**src/rtl/bus_fifo_flow.sv**
```systemverilog
// Single-clock show-ahead bus FIFO with occupancy count, programmable
// almost-full/almost-empty thresholds, synchronous flush and sticky error flags.
module bus_fifo_flow #(
   parameter int unsigned WIDTH        = 8,
   parameter int unsigned ADDR_BITS    = 3,
   parameter int unsigned AFULL_LEVEL  = 6,
   parameter int unsigned AEMPTY_LEVEL = 1
) (
   input  logic                 clk_i,
   input  logic                 rst_i,
   input  logic                 flush_i,
   input  logic                 data_strobe_i,
   input  logic [WIDTH-1:0]     data_in_i,
   output logic                 data_ready_o,
   output logic [WIDTH-1:0]     data_out_o,
   input  logic                 data_ack_i,
   output logic                 full_o,
   output logic                 almost_full_o,
   output logic                 almost_empty_o,
   output logic [ADDR_BITS:0]   count_o,
   output logic                 overflow_o,
   output logic                 underflow_o,
   input  logic                 clear_err_i
);

   localparam int unsigned DEPTH = 1 << ADDR_BITS;
   localparam logic [ADDR_BITS:0] AFULL_CNT  = AFULL_LEVEL[ADDR_BITS:0];
   localparam logic [ADDR_BITS:0] AEMPTY_CNT = AEMPTY_LEVEL[ADDR_BITS:0];

   logic [WIDTH-1:0]   mem_q [DEPTH];
   logic [ADDR_BITS:0] wrPtr_q, wrPtr_d;
   logic [ADDR_BITS:0] rdPtr_q, rdPtr_d;
   logic               overflow_q, overflow_d;
   logic               underflow_q, underflow_d;

   logic isEmpty;
   logic isFull;
   logic pushOk;
   logic popOk;

   // The extra pointer MSB tells a full ring apart from an empty one.
   assign isEmpty = (wrPtr_q == rdPtr_q);
   assign isFull  = (wrPtr_q[ADDR_BITS-1:0] == rdPtr_q[ADDR_BITS-1:0]) &&
                    (wrPtr_q[ADDR_BITS] != rdPtr_q[ADDR_BITS]);
   assign pushOk  = data_strobe_i & ~isFull;
   assign popOk   = data_ack_i & ~isEmpty;

   always_comb begin
      wrPtr_d     = wrPtr_q;
      rdPtr_d     = rdPtr_q;
      overflow_d  = overflow_q;
      underflow_d = underflow_q;
      if (flush_i) begin
         wrPtr_d = '0;
         rdPtr_d = '0;
      end else begin
         if (pushOk) wrPtr_d = wrPtr_q + 1'b1;
         if (popOk)  rdPtr_d = rdPtr_q + 1'b1;
      end
      // A clear in the same cycle as a new error loses to the error.
      if (clear_err_i) begin
         overflow_d  = 1'b0;
         underflow_d = 1'b0;
      end
      if (data_strobe_i && isFull) overflow_d  = 1'b1;
      if (data_ack_i && isEmpty)   underflow_d = 1'b1;
   end

   always_ff @(posedge clk_i or posedge rst_i) begin
      if (rst_i) begin
         wrPtr_q     <= '0;
         rdPtr_q     <= '0;
         overflow_q  <= 1'b0;
         underflow_q <= 1'b0;
      end else begin
         wrPtr_q     <= wrPtr_d;
         rdPtr_q     <= rdPtr_d;
         overflow_q  <= overflow_d;
         underflow_q <= underflow_d;
      end
   end

   always_ff @(posedge clk_i) begin
      if (pushOk && !flush_i) mem_q[wrPtr_q[ADDR_BITS-1:0]] <= data_in_i;
   end

   assign count_o        = wrPtr_q - rdPtr_q;
   assign data_ready_o   = ~isEmpty;
   assign data_out_o     = isEmpty ? '0 : mem_q[rdPtr_q[ADDR_BITS-1:0]];
   assign full_o         = isFull;
   assign almost_full_o  = (count_o >= AFULL_CNT);
   assign almost_empty_o = (count_o <= AEMPTY_CNT);
   assign overflow_o     = overflow_q;
   assign underflow_o    = underflow_q;

endmodule

```
**config.mk**
```make
export PLATFORM = ihp-sg13g2
export DESIGN_NAME = bus_fifo_flow
export DESIGN_NICKNAME = d
export VERILOG_FILES = /design/src/rtl/bus_fifo_flow.sv
export SDC_FILE = /design/constraint.sdc
export NUM_CORES = 1
export LEC_CHECK = 0
export BUFFER_PORTS_ARGS = -buffer_cell sg13g2_buf_2
export CELL_PAD_IN_SITES_DETAIL_PLACEMENT = 1
export CELL_PAD_IN_SITES_GLOBAL_PLACEMENT = 1
export CORE_ASPECT_RATIO = 1.4
export CORE_UTILIZATION = 40
export DETAILED_ROUTE_END_ITERATION = 8
export PLACE_DENSITY = 0.79
export SLEW_MARGIN = 20
export SYNTH_ARGS = -nofsm -noshare
export SYNTH_HDL_FRONTEND = slang
export SYNTH_SLANG_ARGS = --single-unit
```
**constraint.sdc**
```tcl
create_clock -name clk_i -period 2 [get_ports clk_i]
set_input_delay 0.4 -clock clk_i [delete_from_list [all_inputs] [get_ports clk_i]]
set_output_delay 0.4 -clock clk_i [all_outputs]
set_load 0.005 [all_outputs]
```
After elaboration in Yosys (flattened, before gate mapping)
Memory sizes are Yosys's and may differ from the RTL's.
Cells that the tools add are included.
{"block": "word_totals", "in_bits": 14, "wordCells": 36, "out_inout_bits": 18, "ram_bits": 64, "ff_bits": 10, "mem_count": 1}
{"memory": "mem_q", "words": 8, "word_bits": 8, "rd": 1, "rd_ports_with_merged_regs": 0, "wr": 1, "line_no": "30", "rtl": "logic [WIDTH-1:0] mem_q [DEPTH];"}
{"block": "op_classes", "n_lt_le_gt_ge": 2, "n_reduce_logical": 9, "eq_ne": 3, "muxes": 10, "n_addsub": 3, "bitwise": 4}
{"cell": "2-to-1 mux 4 bit", "count": 4}
{"cell": "adder 4 x 1 -> 4 bit, second input constant", "count": 2}
{"cell": "2-to-1 mux 8 bit", "count": 1}
{"cell": "nonzero test 2 bit", "count": 4}
{"cell": "2-to-1 mux 1 bit", "count": 5}
{"cell": "== test 4 bit", "count": 1}
{"cell": "greater-or-equal comparator 4 x 3 -> 1 bit, second input constant", "count": 1}
{"cell": "<= comparator 4 x 1 -> 1 bit, second input constant", "count": 1}
{"cell": "logical AND 1 bit", "count": 4}
{"cell": "subtractor 4 bit", "count": 1}
{"cell": "== test 3 bit", "count": 1}
{"cell": "bitwise AND 1 bit", "count": 2}
{"cell": "NOT 1 bit", "count": 2}
{"cell": "logical NOT 1 bit", "count": 1}
{"cell": "inequality test 1 bit", "count": 1}

Longest topological paths before layout
Gate-level depths: netlist of run 1.
{"block": "logic_depth", "ltp_word": 7, "depth_mapped": 7, "depth_no_buf": 6}

Worst setup path after synthesis of run 1
Ideal clock, no wire load.
{"block": "synth_timing", "path_type": "flip-flop to output port", "start": "reg rdPtr_q[0]", "end": "out data_out_o[0]", "t_arrival_ps": 1017, "path_stages_with_launch": 6, "t_required_ps": 1600, "setup_slack_ps": 583, "n_path_buf": 2, "path_cell_list": "dfrbpq_1 buf_2 buf_1 mux4_1 nand2b_1 a21oi_1"}
{"block": "synth_via", "elab_chain_len": 2, "elab_cells_between_ends": 3, "classes_between": "eq/ne: 1; mux: 1; memory: 1"}
{"item": "start, declared", "line_no": "32", "rtl": "logic [ADDR_BITS:0] rdPtr_q, rdPtr_d;"}
{"item": "start signal, assigned", "line_no": "77", "rtl": "rdPtr_q <= rdPtr_d;"}
{"item": "memory read (8 x 8 bit) or == test 4 bit (tied branches)"}
{"item": "2-to-1 mux 8 bit *", "line_no": "89", "rtl": "assign data_out_o = isEmpty ? '0 : mem_q[rdPtr_q[ADDR_BITS-1:0]];"}
{"item": "end, declared", "line_no": "15", "rtl": "output logic [WIDTH-1:0] data_out_o,"}
Mark *: on every way between the ends. The rest lies on a longest branch, timed or not.

Worst setup path in the final report of run 1
{"block": "layout_timing", "start": "reg rdPtr_q[0]", "end": "out data_out_o[2]"}
The elaborated chain is that of the path after synthesis.

==> flow_metrics.tcl, run 1 <==
set metrics [dict create \
    worstSetupStartpointType "register" \
    synth.distinct_cells 31 \
    netlist.top_cell.by_area "dfrbpq_1" \
    portBuffers 31 \
    seqCellArea_um2 3630 \
    setup-tns-final_ns 0 \
    synthesis.yosys.warnings 1 \
    report.final.hold_viol_count 0 \
    fp.dieArea_um2 27300 \
    tritoncts_clock_tree "done" \
    num_rows 40 \
    outcome "complete, but fails checks" \
    postLayoutSetupSlackWorst_ns 0.145 \
    core_area_um2 16500 \
    first_global_vias 2761 \
    max-cap-violations 0 \
    nNetsFinal 428 \
    maxClockFrequency_mhz 539 \
    gr-total-overflow 0 \
    yosys_register_bits 74 \
    synth.most_common_cell "dfrbpq_1" \
    drt-metal2-wl_mm 7.48 \
    final.hold.worst_slack_ns 0.305 \
    post_cts_hold_buffer_count 0 \
    final_core_util_pct 50.4 \
    detail_route.iter0.violations 127 \
    multiInputGateArea_um2 2950 \
    fillCellCount 1046 \
    highest_layer "Metal4" \
    antenna_violations_before_repair 0 \
    cts.sinks 74 \
    report.final.slew_viol_count 0 \
    power-per-cell-area_nw_per_um2 578 \
    drc 0 \
    crit_arrival_ns 1.46 \
    number_of_buffers_added_by_the_clock_tree_synthesis_step 17 \
    dr.pass1.iters 4 \
    clkSlewWorstSetupHoldPaths_ns 0.03 \
    gpl.final_weighted_congestion 0.472 \
    clock_latency_ns 0.30 \
    syn2layout_area_growth_pct 23.7 \
    cts_root_buf "buf_8" \
    final-setup-viol-count 0 \
    routed_via_density 5.95 \
    drt-wirelength-per-cell_um 30.1 \
    violations_in_the_final_reports "fanout limit" \
    drt.antenna.violating_nets 0 \
    drive_above_1_share_pct 15.3 \
    final.period_utilization_pct 92.8 \
    vdd_ir_drop_max_uv 4150 \
    synthTopCellsByArea "dfrbpq_1 (54%), mux2_1 (17%), mux4_1 (9.0%), xor2_1 (1.7%), nor2_1 (1.6%)" \
    track_usage_pct 6.64 \
    detailroute.via_count 2487 \
    crit_fanout 6 \
    static-leakage-power_nw 526 \
    worst_clock_skew_ns 0.00507 \
    die_height_um 189 \
    period_needed_ns 1.86 \
    yosys-top-cells-count "dfrbpq_1 (74), mux2_1 (65), mux4_1 (16)" \
    yosysTopAreaCellShare_pct 53.8 \
    number_of_top_level_pins 32 \
    grt_start_max_net_pins 17 \
    timing.slew.headroom_pct 85.0 \
    max-clock-path-buffers 2 \
    synth-main-ff-cell "dfrbpq_1" \
    nWellTaps 0 \
    dpl_worst_slack_ns 0.362 \
    worst_pin_slew_ns 0.375 \
    critPathRequiredTime_ns 1.60 \
    wl_metal3_mm 4.95 \
    worstSetupPathType "reg2out" \
    synth.yosys.seq_area_share_pct 53.8 \
    rsz0062_at_grt "no" \
    cell_area_after_technology_mapping_um2 6740 \
    overall_power_mw 4.82 \
    n_antenna_cell 0 \
    fanout_violations 1 \
    grt_pass1_wl_mm 19.9 \
    detailedPlacementHpwl_mm 9.27 \
    initial_core_util_pct 40.8 \
    routed_wirelength_mm 12.6 \
    avgSynthCellArea_um2 23.3 \
    setup.worst_path.end_class "output port" \
    cts_max_level 4 \
    synthesis.instances 289 \
    die_x_extent_um 145 \
    metal4_wirelength_um 146 \
    hold_path_class "in2reg" \
]
## metal layers
layer / GRT usage, % / vias up
Metal1: - / 1317
Metal2: 18.5 / 1148
Metal3: 9.20 / 22
Metal4: 0.0504 / 0
Metal5: 0 / -
## state kept, by name, summed over array words and instances, names as in the netlist
signal	flops
overflow_o	1
underflow_o	1
rdPtr_q	4
mem_q	64
wrPtr_q	4
## stage by stage
stage | cell area [um^2] | std cells
3_5_place_dp | 7540 | 394
6_report | 8340 | 418
5_1_grt | 8340 | 418
3_3_place_gp | 7540 | 394
4_1_cts | 8320 | 417
2_1_floorplan | 7200 | 352
## placed cells by master (no fill, tap or decap)
master	count
a22oi_1	1
and4_2	1
nand3_1	5
xor2_1	8
buf_8	1
inv_1	13
nand2_1	11
a21oi_2	1
dfrbpq_1	74
nand2_2	1
mux4_1	16
buf_2	36
nor4_2	2
a221oi_1	2
buf_16	16
nor4_1	1
a21oi_1	11
nand3b_1	2
buf_1	22
nor2_2	2
nand2b_1	12
o21ai_1	7
and2_1	2
nor3_1	3
xnor2_1	7
and4_1	1
nor2b_1	5
nor3_2	4
a21o_1	2
nor2_1	15
nand4_1	5
tiehi	64
mux2_1	65
## layout make-up
type / instances / share of cell area, %
clock inverters: 6 / 0.391
clock buffers: 17 / 8.98
tie cells: 64 / 5.57
inverters: 7 / 0.457
repair buffers: 58 / 5.83
multi-input cells: 192 / 35.3
flip-flops and latches: 74 / 43.5
## where the power goes
part	total [mW]	switching (mW)	internal, mW
logic	0.717	0.293	0.424
registers	2.41	0.0882	2.32
clock network	1.70	0.496	1.20
total	4.82	0.877	3.95
## critical path, stage by stage (launching register included)
cell and delay [ns]:
dfrbpq_1 0.24, buf_1 0.20, buf_1 0.24, mux4_1 0.29, nand2_1 0.05, a21oi_1 0.06
buf_2 0.08
## worst paths after layout
kind	startpoint	endpoint	slack, ns	cells after the start
setup / recovery	rdPtr_q[0]	data_out_o[2]	0.14	6
hold / removal	clear_err_i	overflow_o	0.30	3
setup reg to reg	rdPtr_q[3]	mem_q[4][1]	0.38	6
hold reg to reg	mem_q[4][2]	mem_q[4][2]	0.32	1
max in group asynchronous	rst_i	wrPtr_q[0]	1.36	3
min in group asynchronous	rst_i	underflow_o	0.34	2
## cell families after synthesis
group | Yosys count | share of synthesized area [%]
AOI/OAI and AO/OA | 24 | 3.52
xor gates and xnor gates | 15 | 3.23
DFF | 74 | 53.8
and+or+nand+nor | 72 | 10.3
other | 1 | 0.108
muxes | 81 | 26.5
buffers and inverters | 22 | 2.56
## what timing repair did
| action | in CTS | in global routing |
|---|---|---|
| endpoints found under the setup margin | 0 | 6 |
| resized for setup | 0 | 5 |
| setup buffers | 0 | 1 |
Power figures use the tool's default switching activity.
==> inputs of run 2 (changes only) <==
--- a/config.mk
+++ b/config.mk
@@ -9,6 +9,7 @@
 export CELL_PAD_IN_SITES_DETAIL_PLACEMENT = 1
 export CELL_PAD_IN_SITES_GLOBAL_PLACEMENT = 1
 export CORE_ASPECT_RATIO = 1.4
+export CORE_MARGIN = 35
 export CORE_UTILIZATION = 40
 export DETAILED_ROUTE_END_ITERATION = 8
 export PLACE_DENSITY = 0.79
==> constraint.sdc (replaced) <==
create_clock -name clk_i -period 2 [get_ports clk_i]
set_input_delay 0.2 -clock clk_i [delete_from_list [all_inputs] [get_ports clk_i]]
set_output_delay 0.2 -clock clk_i [all_outputs]
set_load 0.005 [all_outputs]
==> run 2 against run 1 <==
Compared with the run above: the run still ends with fanout limit unresolved; clock skew up 0.0031 ns; non-clock buffer count down 1; sequential cell count unchanged; power about the same; combinational power up 0.6%; critical endpoint is now almost_empty_o; critical path depth up 1; cell count down 0.24%; register-to-register slack better by 0.05 ns; clock-buffer cell count unchanged; core utilization up 1.2 points; first-iteration DRC count down 25%.
==> flow_metrics.tcl, run 2 (synthesis gave the netlist of run 1 again) <==
set metrics [dict create \
    postLayoutSetupSlackWorst_ns 0.192 \
    rr_endpoint "mem_q[3][5]" \
    timing.critical_path.cells "buf_1 -> nand2b_1 -> a21oi_1 -> mux2_1 -> a221oi_1 -> o21ai_1 -> buf_2" \
    number_of_buffers_added_by_the_clock_tree_synthesis_step 17 \
    report.final.hold_viol_count 0 \
    worst_clock_skew_ns 0.00815 \
    path_buf_inv 2 \
    crit_arrival_ns 1.61 \
    wl_metal3_mm 5.16 \
    cp_num_cells 7 \
    nWellTaps 0 \
    rsz0062_at_grt "no" \
    routed_wirelength_mm 13.0 \
    vdd_ir_drop_max_uv 9250 \
    critical-path-top-delay-family "compound AO/OA/AOI/OAI gates" \
    ff2ff_path_depth 6 \
    timing.slew.headroom_pct 82.7 \
    final_common_cell "dfrbpq_1" \
    fillCellCount 995 \
    track_usage_pct 4.48 \
    leading_cell_types_in_the_layout_fill_and_taps_excluded "dfrbpq_1 (74), mux2_1 (65), tiehi (64), buf_2 (32), buf_1 (24)" \
    period_needed_ns 1.81 \
    clkSlewWorstSetupHoldPaths_ns 0.03 \
    seqCellArea_um2 3630 \
    detail_route.iter0.violations 95 \
    metal4_wirelength_um 127 \
    hold_path_class "in2reg" \
    n_antenna_cell 0 \
    nNetsFinal 427 \
    drive_above_1_share_pct 14.1 \
    worst_setup_path_startpoint "wrPtr_q[1]" \
    detailroute.via_count 2531 \
    power.share.sequential_pct 49.9 \
    die_height_um 224 \
    p_clk_share_pct 35.2 \
    final.hold.worst_slack_ns 0.107 \
    first_global_vias 2721 \
    reg2reg_from "rdPtr_q[2]" \
    cts_max_level 4 \
    clock_latency_ns 0.29 \
    worst_pin_slew_ns 0.434 \
    max-clock-path-buffers 2 \
    core_area_um2 16100 \
    violations_in_the_final_reports "fanout limit" \
    power.share.combinational_pct 14.9 \
    post-cts-setup-buffer-count 0 \
    detailedPlacementHpwl_mm 9.86 \
    fp.dieArea_um2 40200 \
    endpoint "almost_empty_o" \
    critical_path.slowest_cell "dfrbpq_1" \
    die_x_extent_um 180 \
    report.final.slew_viol_count 0 \
    routed_via_density 6.07 \
    cts.repair.resized 0 \
    total_switching_power_uw 881 \
    overall_power_mw 4.83 \
    fanout_violations 1 \
    portBuffers 31 \
    regToRegSetupSlack_ns 0.43 \
    gr-total-overflow 0 \
    num_rows 39 \
    cts.sinks 74 \
    largest_register_ffs 64 \
    grt_pass1_wl_mm 20.0 \
    syn2layout_area_growth_pct 23.5 \
    antenna_violations_before_repair 0 \
    static-leakage-power_nw 506 \
    dr.pass1.iters 4 \
    worst_path_largest_cell_delay_ns 0.24 \
    post_cts_hold_buffer_count 0 \
    max-cap-violations 0 \
    setup-tns-final_ns 0 \
    maxClockFrequency_mhz 553 \
    final-setup-viol-count 0 \
    setup.worst_path.end_class "output port" \
    final.period_utilization_pct 90.4 \
    dpl_worst_slack_ns 0.424 \
    drt-wirelength-per-cell_um 31.2 \
    multiInputGateArea_um2 2940 \
    final_core_util_pct 51.6 \
    p_int_mw 3.94 \
    initial_core_util_pct 41.8 \
    outcome "complete, but fails checks" \
    cts_root_buf "buf_8" \
    crit_fanout 8 \
    drc 0 \
    number_of_top_level_pins 32 \
    gpl.final_weighted_congestion 0.503 \
    drt-metal2-wl_mm 7.73 \
    critPathRequiredTime_ns 1.80 \
    cells_on_worst_hold_path 3 \
    power-per-cell-area_nw_per_um2 579 \
    grt_start_max_net_pins 17 \
    p_sw_share_pct 18.3 \
    worstSetupPathType "reg2out" \
    drt.antenna.violating_nets 0 \
    worstSetupStartpointType "register" \
    tritoncts_clock_tree "done" \
]
-- run 2: how the worst min path moves through the flow --
stage / start / end / slack, ns
global route: clear_err_i / overflow_o / 0.09
detailed placement: mem_q[6][5] / mem_q[6][5] / 0.31
finish: clear_err_i / overflow_o / 0.11
CTS: clear_err_i / overflow_o / 0.09
floorplan: mem_q[1][0] / mem_q[1][0] / 0.30
global placement: mem_q[6][3] / mem_q[6][3] / 0.31
-- run 2: metal layers --
metal | track usage [%] | share of wire, %
Metal5 | 0 | 0
Metal4 | 0 | 0.98
Metal3 | 6.44 | 40
Metal2 | 12.0 | 59
-- run 2: stage by stage --
| stage | cells | cell area, um^2 |
|---|---|---|
| floorplan | 352 | 7200 |
| detailed placement | 394 | 7550 |
| global placement | 394 | 7550 |
| finish | 417 | 8330 |
| CTS | 417 | 8330 |
| global route | 417 | 8330 |
-- run 2: power groups by stage --
stage | sequential (mW) | combinational (mW) | clock, mW
6_report | 2.41 | 0.721 | 1.70
5_1_grt | 2.43 | 0.792 | 1.78
4_1_cts | 2.41 | 0.740 | 1.72
3_5_place_dp | 2.43 | 0.732 | 0
3_3_place_gp | 2.42 | 0.721 | 0
2_1_floorplan | 2.38 | 0.525 | 0
-- run 2: cell type report --
class                   count  area share [%]
multi-input cells         192            35.3
tie cells                  64            5.58
inverters                   7           0.458
clock buffers              17            9.00
clock inverters             6           0.392
repair buffers             57            5.75
flip-flops and latches     74            43.5
-- run 2: worst min-delay path: cells and delay by family --
kind,cells,cell delay (ns)
compound gates,1,0.08
buf+inv,1,0.06
simple gates,1,0.03
==> inputs of run 3 (changes only) <==
--- a/config.mk
+++ b/config.mk
@@ -11,8 +11,9 @@
 export CORE_ASPECT_RATIO = 1.4
 export CORE_MARGIN = 35
 export CORE_UTILIZATION = 40
+export CTS_BUF_LIST = sg13g2_buf_4
 export DETAILED_ROUTE_END_ITERATION = 8
-export PLACE_DENSITY = 0.79
+export PLACE_DENSITY_LB_ADDON = 0.1
 export SLEW_MARGIN = 20
 export SYNTH_ARGS = -nofsm -noshare
 export SYNTH_HDL_FRONTEND = slang
==> constraint.sdc (replaced) <==
create_clock -name clk_i -period 2 [get_ports clk_i]
set_input_delay 0.2 -clock clk_i [delete_from_list [all_inputs] [get_ports clk_i]]
set_output_delay 0.2 -clock clk_i [all_outputs]
set_load 0.1 [all_outputs]
==> run 3 against run 2 <==
Compared with the run above: the flow still finishes with violations (fanout limit); die area stayed put; clock power is 61% lower; worst setup slack worse by 0.0098 ns; hold slack worse by 0.019 ns; critical path depth is 1 lower; routed wire length is 0.88% lower; combinational power is 83% higher; non-clock buffer count is 1 higher; sequential cell count stayed put; maximum frequency is 0.54% lower; via count is 2.8% lower; first-iteration DRC count is 9.5% lower; highest routed layer unchanged.
==> flow_metrics.tcl, run 3 (synthesis gave the netlist of run 1 again) <==
set metrics [dict create \
    crit_fanout 8 \
    cts_root_buf "buf_4" \
    drc 0 \
    detail_route.iter0.violations 86 \
    clkSlewWorstSetupHoldPaths_ns 0.04 \
    first_global_vias 2814 \
    final_core_util_pct 50.1 \
    cts.sinks 74 \
    syn2layout_area_growth_pct 19.9 \
    critical_path.slowest_cell "dfrbpq_1" \
    timing.slew.headroom_pct 83.8 \
    drive_above_1_share_pct 13.9 \
    crit_arrival_ns 1.62 \
    power-per-cell-area_nw_per_um2 542 \
    maxClockFrequency_mhz 550 \
    leading_cell_types_in_the_layout_fill_and_taps_excluded "dfrbpq_1 (74), mux2_1 (65), tiehi (64), buf_1 (27), buf_2 (24)" \
    post-cts-setup-buffer-count 0 \
    violations_in_the_final_reports "fanout limit" \
    postLayoutSetupSlackWorst_ns 0.183 \
    clock_latency_ns 0.29 \
    nNetsFinal 428 \
    gr-total-overflow 0 \
    dpl_worst_slack_ns 0.396 \
    report.final.hold_viol_count 0 \
    cells_on_worst_hold_path 2 \
    critPathRequiredTime_ns 1.80 \
    final_common_cell "dfrbpq_1" \
    nWellTaps 0 \
    number_of_buffers_added_by_the_clock_tree_synthesis_step 17 \
    tritoncts_clock_tree "done" \
    track_usage_pct 4.46 \
    ff2ff_path_depth 6 \
    worst_pin_slew_ns 0.405 \
    max-cap-violations 0 \
    vdd_ir_drop_max_uv 5110 \
    final.hold.worst_slack_ns 0.0880 \
    gpl.final_weighted_congestion 0.496 \
    detailroute.via_count 2461 \
    path_buf_inv 1 \
    num_rows 39 \
    die_height_um 224 \
    number_of_top_level_pins 32 \
    fanout_violations 1 \
    cp_num_cells 6 \
    worstSetupStartpointType "register" \
    hold_path_class "in2reg" \
    grt.busiest_layer "Metal2" \
    worst_clock_skew_ns 0.00353 \
    final-setup-viol-count 0 \
    detailedPlacementHpwl_mm 9.75 \
    routed_wirelength_mm 12.9 \
    setup.worst_path.end_class "output port" \
    routed_via_density 5.89 \
    cts_max_level 4 \
    timing.critical_path.cells "nor2b_1 -> a21oi_2 -> mux2_1 -> a221oi_1 -> o21ai_1 -> buf_16" \
    drt.antenna.violating_nets 0 \
    outcome "complete, but fails checks" \
    dr.pass1.iters 4 \
    period_needed_ns 1.82 \
    static-leakage-power_nw 513 \
    report.final.slew_viol_count 0 \
    fp.dieArea_um2 40200 \
    largest_register_ffs 64 \
    setup-tns-final_ns 0 \
    final.period_utilization_pct 90.9 \
    critical-path-top-delay-family "compound AO/OA/AOI/OAI gates" \
    worstSetupPathType "reg2out" \
    core_area_um2 16100 \
    n_antenna_cell 0 \
    metal2_usage_pct 10.7 \
    grtUsagemetal3_pct 7.33 \
    rsz0062_at_grt "no" \
    drt-wirelength-per-cell_um 30.9 \
    post_cts_hold_buffer_count 0 \
    worst_path_largest_cell_delay_ns 0.30 \
    placed_area_um2 7800 \
    initial_core_util_pct 41.8 \
    grt_pass1_wl_mm 19.9 \
    die_x_extent_um 180 \
    fin_area_um2 8080 \
    portBuffers 31 \
    grt_start_max_net_pins 17 \
    max-clock-path-buffers 2 \
    antenna_violations_before_repair 0 \
    cts.repair.resized 0 \
    metal4_usage_pct 0.0963 \
]
==> run 3: routing by layer <==
| layer | routed length [um] | up-vias |
|---|---|---|
| Metal2 | 6950 | 1119 |
| Metal5 | 0 | - |
| Metal3 | 5690 | 30 |
| Metal4 | 275 | 0 |
| Metal1 | - | 1312 |
==> run 3: area by class of cell <==
type,instances,area [um^2]
Multi-Input combinational cell,192,2940
Tie cell,64,464
Clock buffer,17,247
Fill cell,1021,8050
Timing Repair Buffer,58,731
Clock inverter,6,32.7
Inverter,7,38.1
Sequential cell,74,3630
==> run 3: report_power, final <==
group | switching, mW | internal, mW
combinational | 0.723 | 0.599
sequential | 0.0861 | 2.31
clock | 0.344 | 0.318
==> run 3: final timing paths <==
path	startpoint	end	slack [ns]
worst min register to register	underflow_o	underflow_o	0.32
worst min-delay path	flush_i	wrPtr_q[1]	0.09
max in group asynchronous	rst_i	wrPtr_q[0]	1.54
min in group asynchronous	rst_i	overflow_o	0.15
worst max register to register	wrPtr_q[1]	mem_q[6][0]	0.39
worst max-delay path	rdPtr_q[0]	almost_empty_o	0.18
==> run 3: metrics by stage <==
step / total power [mW] / std cells
2_1_floorplan: 3.31 / 352
3_3_place_gp: 3.75 / 395
3_5_place_dp: 3.76 / 395
4_1_cts: 4.42 / 418
5_1_grt: 4.56 / 418
6_report: 4.38 / 418
